===== src/rtl/modarith_3373_pkg.sv =====
// Shared constants and types for the q = 3373 modular arithmetic blocks.
// Barrett reduction uses mu = floor(2^24 / q) with a 12-bit shift on each side.
package modarith_3373_pkg;

  localparam int unsigned Q         = 3373;
  localparam int unsigned MU        = 4973;
  localparam int unsigned EXP_W     = 12;
  localparam int unsigned RED_SHIFT = 12;
  localparam logic [EXP_W-1:0] EXP  = 12'b1101_0010_1011;

  typedef logic [11:0] coeff_t;
  typedef logic [23:0] prod_t;

  typedef enum logic [1:0] {
    IDLE,
    SQR,
    MUL,
    DONE
  } state_t;

endpackage


===== src/rtl/barrett_red24_3373.sv =====
// Combinational Barrett reduction of a 24-bit product modulo 3373.
// The quotient estimate undershoots by at most 2, so two correction stages suffice.
module barrett_red24_3373
  import modarith_3373_pkg::*;
(
  input  logic [23:0] x,
  output logic [11:0] r
);

  logic [11:0] x_hi;
  logic [12:0] t;
  logic [13:0] r0;
  logic [13:0] r1;
  logic [13:0] r2;

  // The true remainder before correction is below 3q < 2^14, so 14-bit wraparound math is exact.
  always_comb begin
    x_hi = x[23:12];
    t    = 13'((25'(x_hi) * 25'(MU)) >> RED_SHIFT);
    r0   = x[13:0] - 14'(t * Q);
    r1   = (r0 >= 14'(Q)) ? (r0 - 14'(Q)) : r0;
    r2   = (r1 >= 14'(Q)) ? (r1 - 14'(Q)) : r1;
    r    = 12'(r2);
  end

endmodule


===== src/rtl/barrett_modinv_3373.sv =====
// Sequential inverter over GF(3373): a^(q-2) by left-to-right square-and-multiply.
// Optional macro MODINV_ZERO_ERR_EN adds out_err and a short path for a zero operand.
module barrett_modinv_3373
  import modarith_3373_pkg::*;
(
  input  logic        clk,
  input  logic        rst_n,
  input  logic        in_valid,
  output logic        in_ready,
  input  logic [11:0] in_a,
  output logic        out_valid,
  input  logic        out_ready,
  output logic [11:0] out_r
`ifdef MODINV_ZERO_ERR_EN
  ,
  output logic        out_err
`endif
);

  state_t      state_q, state_d;
  coeff_t      acc_q, acc_d;
  coeff_t      base_q, base_d;
  logic [3:0]  idx_q, idx_d;
  coeff_t      out_r_q, out_r_d;
  logic        out_valid_q, out_valid_d;
  coeff_t      a_red;
  coeff_t      mul_b;
  prod_t       prod;
  coeff_t      red_out;
`ifdef MODINV_ZERO_ERR_EN
  logic        err_q, err_d;
  logic        err_pend_q, err_pend_d;
`endif

  // One shared reducer; the multiplier operand switches between acc and base.
  always_comb begin
    a_red = (in_a >= 12'(Q)) ? (in_a - 12'(Q)) : in_a;
    mul_b = (state_q == MUL) ? base_q : acc_q;
    prod  = prod_t'(acc_q) * prod_t'(mul_b);
  end

  barrett_red24_3373 u_red (
    .x (prod),
    .r (red_out)
  );

  always_comb begin
    state_d     = state_q;
    acc_d       = acc_q;
    base_d      = base_q;
    idx_d       = idx_q;
    out_r_d     = out_r_q;
    out_valid_d = out_valid_q;
`ifdef MODINV_ZERO_ERR_EN
    err_d       = err_q;
    err_pend_d  = err_pend_q;
`endif
    case (state_q)
      IDLE: begin
        if (in_valid) begin
          base_d  = a_red;
          acc_d   = 12'd1;
          idx_d   = 4'd11;
          state_d = SQR;
`ifdef MODINV_ZERO_ERR_EN
          err_d = (a_red == 12'd0);
          if (a_red == 12'd0) begin
            acc_d      = 12'd0;
            err_pend_d = 1'b1;
            state_d    = DONE;
          end
`endif
        end
      end
      SQR: begin
        acc_d = red_out;
        if (EXP[idx_q]) begin
          state_d = MUL;
        end else if (idx_q == 4'd0) begin
          state_d = DONE;
        end else begin
          idx_d = idx_q - 4'd1;
        end
      end
      MUL: begin
        acc_d = red_out;
        if (idx_q == 4'd0) begin
          state_d = DONE;
        end else begin
          idx_d   = idx_q - 4'd1;
          state_d = SQR;
        end
      end
      DONE: begin
        // First DONE cycle registers the result; afterwards wait for the consumer.
        if (!out_valid_q) begin
`ifdef MODINV_ZERO_ERR_EN
          if (err_pend_q) begin
            err_pend_d = 1'b0;
          end else begin
            out_valid_d = 1'b1;
            out_r_d     = acc_q;
          end
`else
          out_valid_d = 1'b1;
          out_r_d     = acc_q;
`endif
        end else if (out_ready) begin
          out_valid_d = 1'b0;
          state_d     = IDLE;
`ifdef MODINV_ZERO_ERR_EN
          err_d = 1'b0;
`endif
        end
      end
      default: state_d = IDLE;
    endcase
  end

  always_ff @(posedge clk or negedge rst_n) begin
    if (!rst_n) begin
      state_q     <= IDLE;
      acc_q       <= '0;
      base_q      <= '0;
      idx_q       <= '0;
      out_r_q     <= '0;
      out_valid_q <= 1'b0;
`ifdef MODINV_ZERO_ERR_EN
      err_q       <= 1'b0;
      err_pend_q  <= 1'b0;
`endif
    end else begin
      state_q     <= state_d;
      acc_q       <= acc_d;
      base_q      <= base_d;
      idx_q       <= idx_d;
      out_r_q     <= out_r_d;
      out_valid_q <= out_valid_d;
`ifdef MODINV_ZERO_ERR_EN
      err_q       <= err_d;
      err_pend_q  <= err_pend_d;
`endif
    end
  end

  assign in_ready  = (state_q == IDLE);
  assign out_valid = out_valid_q;
  assign out_r     = out_r_q;
`ifdef MODINV_ZERO_ERR_EN
  assign out_err   = err_q;
`endif

endmodule


===== config.mk =====
export PLATFORM = asap7
export DESIGN_NAME = barrett_modinv_3373
export DESIGN_NICKNAME = d
export VERILOG_FILES = /design/src/rtl/modarith_3373_pkg.sv /design/src/rtl/barrett_red24_3373.sv /design/src/rtl/barrett_modinv_3373.sv
export SDC_FILE = /design/constraint.sdc
export NUM_CORES = 1
export LEC_CHECK = 0
export BUFFER_PORTS_ARGS = -buffer_cell BUFx4_ASAP7_75t_R
export CAP_MARGIN = 20
export CORE_MARGIN = 2.5
export CORE_UTILIZATION = 50
export CORNER = BC
export CTS_BUF_LIST = BUFx16f_ASAP7_75t_R
export DETAILED_ROUTE_END_ITERATION = 8
export PLACE_DENSITY = 0.72
export RECOVER_POWER = 25
export SYNTH_ARGS = -nofsm -noshare
export SYNTH_HDL_FRONTEND = slang
export SYNTH_HIERARCHICAL = 1
export SYNTH_MINIMUM_KEEP_SIZE = 0
export SYNTH_SLANG_ARGS = --single-unit

===== constraint.sdc =====
# times in ps, capacitances in fF
create_clock -name clk -period 4920 [get_ports clk]
set_clock_uncertainty 20 [all_clocks]
set_input_delay 246 -clock clk [delete_from_list [all_inputs] [get_ports clk]]
set_output_delay 246 -clock clk [all_outputs]
set_load 3 [all_outputs]

==> flow_summary.yaml, run 1 <==
run_status:
  status: "completed"
floorplan:
  initial_utilization_pct: 51.4
  die_h_um: 25.2
  fp.dieArea_sq_um: 634
  die_w_um: 25.2
  boundaryPins: 30
  rows: 73
  core_sq_um: 396
yosys:
  post_synth_and_or_nand_nor_area_fraction_pct: 25.1
  synth_area_leader_cell: "FAx1_ASAP7_75t_R"
  synthesis.area_sq_um: 203
  main_combinational_cell_family_by_area_after_synthesis: "simple AND/OR/NAND/NOR gates"
  post_synth_main_area_contributors: "FAx1_ASAP7_75t_R, XNOR2x2_ASAP7_75t_R, DFFASRHQNx1_ASAP7_75t_R"
  synth-adder-area-share_pct: 18.8
  postSynthAreaPerCell_sq_um: 0.116
  yosysWarnings: 33
  netlist-cell-type-count: 51
  share_of_synthesized_area_occupied_by_flip_flops_and_latches_pct: 8.01
  synth_cells: 1759
  synth_top_area_share_pct: 16.1
  synth-xor-area-share_pct: 20.0
  synth-seq-cells: 43
  synthesized_area_fraction_occupied_by_ao_oa_aoi_and_oai_cells_pct: 18.5
route:
  post-route-drc-count: 0
  drt-total-wl_mm: 3.95
  ant_nets: 0
  via_count: 14200
  first_iter_violations: 292
  routed_via_density: 7.43
  drt_first_pass_iters: 4
  route.detailed.wl_per_inst_um: 2.07
clock_network:
  clock_tree.buffer_depth: 2
  clkSlewWorstSetupHoldPaths_ps: 9
  count_of_buffers_added_by_post_cts_timing_repair_for_setup: 0
  clk_root_buffer_cell: "BUFx16f_ASAP7_75t_R"
  cts_hold_buf: 0
  h-tree-depth: 2
  cts_resized: 0
  cts_tree: "done"
  cts_made_buffers: 5
  cts_num_sinks: 43
  insertion_delay_ps: 33
placement:
  detailed_placer_s_ending_hpwl_mm: 3.31
  io_buffer_count: 29
  gpl.final_weighted_congestion: 0.558
  dpl_worst_slack_ps: 3021
sta:
  report.final.setup_viol: 0
  report.final.slew_viol_count: 0
  max_freq_mhz: 523
  timing.hold.ws_ps: 28.3
  fin_tns_setup_ps: 0
  rsz0062_at_grt: "false"
  final_critical_period_ps: 1912
  timing.final.hold_violations: 0
  final.setup.worst_slack_ps: 3008
  worst_pin_slew_ps: 182
  timing.max_slew.rel_slack_pct: 43.0
  min_period_over_period_pct: 38.9
layout:
  mostFrequentLayoutCell: "INVx1_ASAP7_75t_R"
  num_antenna_cells: 0
  most-common-layout-cells: "INVx1_ASAP7_75t_R, NOR2x1_ASAP7_75t_R, XNOR2x2_ASAP7_75t_R, FAx1_ASAP7_75t_R, AO21x1_ASAP7_75t_R"
  area_growth_syn_to_layout_pct: 2.16
  final_net_count: 1934
  layout-drive-gt1-share_pct: 35.5
hold_path:
  worst_hold_path_type: "flop to flop"
worst_setup_path:
  critPathMostFrequentCell: "FAx1_ASAP7_75t_R"
  cp-end-kind: "flop"
  max_stage_delay_ps: 86
  worst_ep_required_time_ps: 4919
  worst_path_max_delay_cell: "DFFASRHQNx1_ASAP7_75t_R"
  setup.worst_path.start_class: "flop"
  crit_path_arrival_time_ps: 1912
  timing.setup.critical_path_class: "flop to flop"
  crit_path_max_fanout: 28
global_routing:
  first_global_vias: 13300
  grt.total_usage_pct: 7.40
  first_pass_grt_wire_length_mm: 6.47
  grt_start_max_net_pins: 44
  grt_remaining_overflow: 0
flow_run:
  drv_cap: 0
## final cells by class
class | instances | area [sq um]
fillers | 2087 | 188
tie cells | 43 | 1.88
clock buffers | 5 | 1.60
well taps | 146 | 4.26
flip-flops and latches | 43 | 16.3
multi-input cells | 1340 | 168
clock inverters | 3 | 0.277
repair buffers | 29 | 2.93
inverters | 296 | 13.1
## synthesized netlist by cell type (all sizes together)
cell       count
AO31           6
AOI21         15
OA211         31
AND4          12
OA21          78
XOR2          79
NAND2         81
AO222          1
AO211          7
INV          296
NAND3          8
AO221          9
AOI22          4
NOR2         169
NOR3           3
OA31           8
OR3           53
TIEHI          1
BUF           79
XNOR2        174
OR2           74
AND5           2
AND3          62
OA222          2
OR4           14
MAJ           42
AOI211         7
AOI221         1
OAI21         22
OA22           7
OAI22          3
FA           160
OR5            7
DFFASRHQN     43
AO32          12
AO21          94
AO22          15
AND2          78
## sequential cells by signal, summed over array words and instances, names as in the netlist
signal,cells
state_q,2
idx_q,4
out_valid,1
base_q,12
out_r,12
acc_q,12
## final timing paths
kind                       slack (ps)        from  cells after the start         to
setup / recovery                 3008  state_q[0]                     59   acc_q[3]
hold / removal                     28   base_q[4]                      2  base_q[4]
setup reg to reg                 3008  state_q[0]                     59   acc_q[3]
hold reg to reg                    28   base_q[4]                      2  base_q[4]
max in group asynchronous        4629       rst_n                      1   out_r[2]
min in group asynchronous         213       rst_n                      1  base_q[9]
## critical path, delay by kind of cell (launching register included)
family | cells | cell delay (ps)
xor gates and xnor gates | 8 | 256
DFF | 1 | 86
adders and majority gates | 13 | 559
and+or+nand+nor | 13 | 352
buffers and inverters | 8 | 131
AOI/OAI and AO/OA | 17 | 468
## routing by layer
layer	global-route usage, %	up-vias	wire length [um]
M2	17.5	8106	1460
M5	0.818	2	62
M4	0.904	40	338
M1	-	5228	-
M7	0	-	0
M6	0	0	5
M3	16.1	786	2080
## kinds of logic after synthesis
logic type               after synthesis
adder cells (fa/ha/maj)              202
flip-flops                            43
AO/OA/AOI/OAI                        322
AND/OR/NAND/NOR                      563
buffers and inverters                375
other                                  1
XOR/XNOR                             253
## per-stage QoR
stage / cells / instance area [sq um] / utilization [%]
2_1_floorplan: 1801 / 205 / -
3_3_place_gp: 1897 / 206 / 52.0
3_5_place_dp: 1897 / 206 / 52.0
4_1_cts: 1905 / 208 / 52.5
5_1_grt: 1905 / 208 / 52.5
6_report: 1905 / 208 / 52.5
Power of run 1 is left out: the tool's default activity adds up to more than one toggle a clock period on the data nets, which glitch-free logic cannot reach.
==> run 2: changes to the inputs <==
--- a/config.mk
+++ b/config.mk
@@ -12,7 +12,7 @@
 export CORNER = BC
 export CTS_BUF_LIST = BUFx16f_ASAP7_75t_R
 export DETAILED_ROUTE_END_ITERATION = 8
-export PLACE_DENSITY = 0.72
+export PLACE_DENSITY = 0.75
 export RECOVER_POWER = 25
 export SYNTH_ARGS = -nofsm -noshare
 export SYNTH_HDL_FRONTEND = slang
==> constraint.sdc (replaced) <==
# times in ps, capacitances in fF
create_clock -name clk -period 1590 [get_ports clk]
set_clock_uncertainty 20 [all_clocks]
set_input_delay 79.5 -clock clk [delete_from_list [all_inputs] [get_ports clk]]
set_output_delay 79.5 -clock clk [all_outputs]
set_load 3 [all_outputs]
==> flow_summary.yaml, run 2 (synthesis results as in run 1) <==
floorplan:
  die_h_um: 25.2
  core_sq_um: 396
  rows: 73
  initial_utilization_pct: 51.4
  fp.dieArea_sq_um: 634
  boundaryPins: 30
  die_w_um: 25.2
route:
  wl_m3_mm: 2.39
  post-route-drc-count: 0
  drt_first_pass_iters: 4
  ant_nets: 0
  via_count: 15800
  first_iter_violations: 323
  drt-total-wl_mm: 4.38
  route.detailed.wl_per_inst_um: 1.94
  routed_via_density: 7.02
  m4_wirelength_um: 412
  drt_m2_wl_mm: 1.54
worst_setup_path:
  worst_path_max_delay_cell: "FAx1_ASAP7_75t_R"
  cp-end-kind: "flop"
  crit_path_max_fanout: 8
  critPathMostFrequentCell: "FAx1_ASAP7_75t_R"
  setup.worst_path.start_class: "flop"
  timing.setup.critical_path_class: "flop to flop"
  worst_ep_required_time_ps: 1588
  crit_path_arrival_time_ps: 1612
  max_stage_delay_ps: 75
sta:
  max_freq_mhz: 620
  report.final.slew_viol_count: 0
  final_critical_period_ps: 1614
  timing.final.hold_violations: 0
  final.setup.worst_slack_ps: -24.1
  report.final.setup_viol: 12
  timing.hold.ws_ps: 29.1
  worst_pin_slew_ps: 157
  timing.max_slew.rel_slack_pct: 51.0
  rsz0062_at_grt: "true"
  min_period_over_period_pct: 102
run_status:
  violations: "negative setup slack"
  status: "finished, violations left"
flow_run:
  drv_cap: 0
clock_network:
  clkSlewWorstSetupHoldPaths_ps: 8
  cts_num_sinks: 43
  cts_made_buffers: 5
  cts_tree: "done"
  clock_tree.buffer_depth: 2
  insertion_delay_ps: 33
  h-tree-depth: 2
  clk_root_buffer_cell: "BUFx16f_ASAP7_75t_R"
  cts_hold_buf: 0
global_routing:
  grt.total_usage_pct: 8.18
  grt_start_max_net_pins: 44
  grt_remaining_overflow: 0
  first_pass_grt_wire_length_mm: 7.17
  first_global_vias: 15000
layout:
  final_net_count: 2286
  area_growth_syn_to_layout_pct: 18.9
  most-common-layout-cells: "BUFx3_ASAP7_75t_R, INVx1_ASAP7_75t_R, XNOR2x2_ASAP7_75t_R, NOR2x1_ASAP7_75t_R, FAx1_ASAP7_75t_R"
  count_of_placed_standard_cells_in_the_final_layout_fillers_left_out: 2256
  mostFrequentLayoutCell: "BUFx3_ASAP7_75t_R"
  num_antenna_cells: 0
  layout-drive-gt1-share_pct: 47.4
placement:
  dpl.cell_count: 2198
  detailed_placer_s_ending_hpwl_mm: 3.68
  gpl.final_weighted_congestion: 0.586
  io_buffer_count: 29
hold_path:
  worst_hold_path_type: "flop to flop"
-- run 2: cell types whose count changed in the layout (fill, tap and decap cells not counted), moves of 8 or more --
cell	change
NOR2x1_ASAP7_75t_R	-9
NOR2x2_ASAP7_75t_R	+9
BUFx3_ASAP7_75t_R	+320
AO21x1_ASAP7_75t_R	-8
AO21x2_ASAP7_75t_R	+8
BUFx6f_ASAP7_75t_R	+26
-- run 2: final cells by class --
cell class / instances / area [sq um]
Multi-Input combinational cell: 1341 / 169
Inverter: 296 / 13.2
Clock inverter: 2 / 0.160
Timing Repair Buffer: 380 / 35.4
Sequential cell: 43 / 16.3
Tie cell: 43 / 1.88
Fill cell: 1908 / 154
Clock buffer: 5 / 1.60
Tap cell: 146 / 4.26
-- run 2: stage by stage --
stage                     setup slack [ps]  util, %  setup TNS, ps  area [sq um]
after floorplan                      -70.1        -           -601           207
after global placement               -45.0     59.2           -449           234
after detailed placement             -59.2     59.2           -617           234
after CTS                            -20.4     60.6           -177           240
after global routing                 -71.4     61.1           -780           242
final                                -24.1     61.1           -223           242
-- run 2: final timing paths --
check / startpoint / end / slack, ps / depth (start not counted)
max reg2reg: state_q[1] / acc_q[3] / -24 / 64
min: base_q[6] / base_q[6] / 29 / 2
max: state_q[1] / acc_q[3] / -24 / 64
min reg2reg: base_q[6] / base_q[6] / 29 / 2
min in group asynchronous: rst_n / base_q[8] / 48 / 1
max in group asynchronous: rst_n / acc_q[0] / 1464 / 1
-- run 2: critical path, delay by kind of cell (launching register included) --
family	cells	cell delay, ps
adders and majority gates	12	507
DFF	1	52
xor gates and xnor gates	8	205
buffers and inverters	18	275
AOI/OAI and AO/OA	14	312
and+or+nand+nor	12	214
-- run 2: metal layers --
metal	up-vias	track usage, %	part of all wire [%]
M7	-	0	0
M6	0	0	0
M5	0	0.489	0.87
M4	65	1.01	9.4
M3	872	18.3	54
M2	8972	19.1	35
M1	5928	-	-
-- run 2: what timing repair did --
action | CTS | global route
resized for setup | 24 | 10
pin swaps | 79 | 40
gates cloned | 2 | 0
setup buffers | 34 | 15
setup endpoints to repair | 12 | 12
Power of run 2 is left out for the same reason.
==> run 3: changes to the inputs <==
--- a/config.mk
+++ b/config.mk
@@ -7,12 +7,11 @@
 export LEC_CHECK = 0
 export BUFFER_PORTS_ARGS = -buffer_cell BUFx4_ASAP7_75t_R
 export CAP_MARGIN = 20
-export CORE_MARGIN = 2.5
-export CORE_UTILIZATION = 50
+export CORE_UTILIZATION = 59
 export CORNER = BC
 export CTS_BUF_LIST = BUFx16f_ASAP7_75t_R
 export DETAILED_ROUTE_END_ITERATION = 8
-export PLACE_DENSITY = 0.75
+export PLACE_DENSITY = 0.85
 export RECOVER_POWER = 25
 export SYNTH_ARGS = -nofsm -noshare
 export SYNTH_HDL_FRONTEND = slang
==> flow_summary.yaml, run 3 (synthesis results as in run 1) <==
placement:
  detailed_placer_s_ending_hpwl_mm: 3.71
  dpl_worst_slack_ps: -67.3
  gpl.final_weighted_congestion: 0.606
  io_buffer_count: 29
  dpl.cell_count: 2187
  placement.cell_area_sq_um: 234
global_routing:
  grt.total_usage_pct: 14.0
  first_global_vias: 16100
  grt_remaining_overflow: 0
  first_pass_grt_wire_length_mm: 7.88
  grt_start_max_net_pins: 44
worst_setup_path:
  worst-path-stages: 68
  critPathTopFamily: "adder cells"
  crit_path_max_fanout: 15
  regToRegEndpoint: "acc_q[3]"
  critPathMostFrequentCell: "FAx1_ASAP7_75t_R"
  worst-r2r-cell-count: 68
  cp-end-kind: "flop"
  rr_startpoint: "state_q[0]"
  r2r_setup_slack_ps: -66
  setup.worst_path.start_class: "flop"
  setup.worst_path.start: "state_q[0]"
  path_buf_inv: 14
  max_stage_delay_ps: 57
  worst_path_max_delay_cell: "FAx1_ASAP7_75t_R"
  timing.setup.critical_path_class: "flop to flop"
  crit_path_arrival_time_ps: 1657
  end_point_of_the_critical_path: "acc_q[3]"
  worst_ep_required_time_ps: 1591
floorplan:
  die_h_um: 20.6
  rows: 68
  boundaryPins: 30
  core_sq_um: 340
  die_w_um: 20.6
  initial_utilization_pct: 59.8
  fp.dieArea_sq_um: 423
sta:
  rsz0062_at_grt: "true"
  timing.hold.ws_ps: 29.3
  timing.final.hold_violations: 0
  report.final.slew_viol_count: 0
  timing.max_slew.rel_slack_pct: 49.8
  min_period_over_period_pct: 104
  worst_pin_slew_ps: 161
  final.setup.worst_slack_ps: -66.1
  report.final.setup_viol: 12
  max_freq_mhz: 604
  final_critical_period_ps: 1656
layout:
  count_of_placed_standard_cells_in_the_final_layout_fillers_left_out: 2247
  layout-drive-gt1-share_pct: 47.4
  final_cell_area_sq_um: 241
  final_net_count: 2286
  num_antenna_cells: 0
  most-common-layout-cells: "BUFx3_ASAP7_75t_R, INVx1_ASAP7_75t_R, XNOR2x2_ASAP7_75t_R, NOR2x1_ASAP7_75t_R, FAx1_ASAP7_75t_R"
  mostFrequentLayoutCell: "BUFx3_ASAP7_75t_R"
  area_growth_syn_to_layout_pct: 18.5
  fillCellCount: 1273
clock_network:
  cts_made_buffers: 5
  clock_tree.buffer_depth: 2
  cts_num_sinks: 43
  clk_root_buffer_cell: "BUFx16f_ASAP7_75t_R"
  h-tree-depth: 2
  insertion_delay_ps: 36
  cts_hold_buf: 0
  cts_tree: "done"
  clkSlewWorstSetupHoldPaths_ps: 10
route:
  post-route-drc-count: 0
  routed_via_density: 7.66
  first_iter_violations: 466
  route.detailed.wl_per_inst_um: 2.33
  drt_first_pass_iters: 5
  ant_nets: 0
  via_count: 17200
  drt-total-wl_mm: 5.24
run_status:
  status: "finished, violations left"
  violations: "negative setup slack"
hold_path:
  worst_hold_path_type: "flop to flop"
flow_run:
  drv_cap: 0
-- run 3: through the flow --
step	setup TNS, ps	util (%)
after floorplan	-601	-
after global placement	-444	68.7
after detailed placement	-710	68.7
after CTS	-159	70.7
after global routing	-1156	70.9
final	-708	70.9
-- run 3: worst min path at each step --
stage          startpoint        end  slack, ps  cells past startpoint
4_1_cts         base_q[7]  base_q[7]         28                      2
3_3_place_gp    base_q[7]  base_q[7]         29                      2
5_1_grt         base_q[7]  base_q[7]         30                      2
2_1_floorplan   base_q[0]  base_q[0]         27                      2
3_5_place_dp    base_q[7]  base_q[7]         28                      2
6_report        base_q[7]  base_q[7]         29                      2
-- run 3: area by class of cell --
cell class	count	area, sq um	share of cell area [%]
inverter	296	13.2	5.46
timing repair inverter	1	0.0583	0.0242
tie	43	1.88	0.780
clock inverter	3	0.233	0.0968
clock buffer	5	1.60	0.665
sequential	43	16.3	6.76
tap	136	3.97	1.64
multi-input combinational	1340	169	70.0
timing repair buffer	380	35.2	14.6
-- run 3: timing repair --
item	4_1_cts	5_1_grt
pin swaps	63	16
endpoints found under the setup margin	12	12
setup buffers	43	7
resized for setup	26	1
gates cloned	2	0
-- run 3: per-layer routing --
layer  vias to the layer above  track usage (%)  part of all wire, %  wire length [um]
M6                           6                0                    0                 0
M1                        5933                -                    -                 -
M4                         161             3.21                   14               729
M5                           6             2.34                  3.0               155
M2                        9486             29.6                   28              1460
M7                           -           0.0529                 0.15                 8
M3                        1618             32.0                   55              2890
-- run 3: tightest hold or removal path, delay by kind of cell (launching register included) --
kind / cells / cell delay, ps
compound gates: 1 / 12
flops: 1 / 42
simple gates: 1 / 7
Power of run 3 is left out for the same reason.
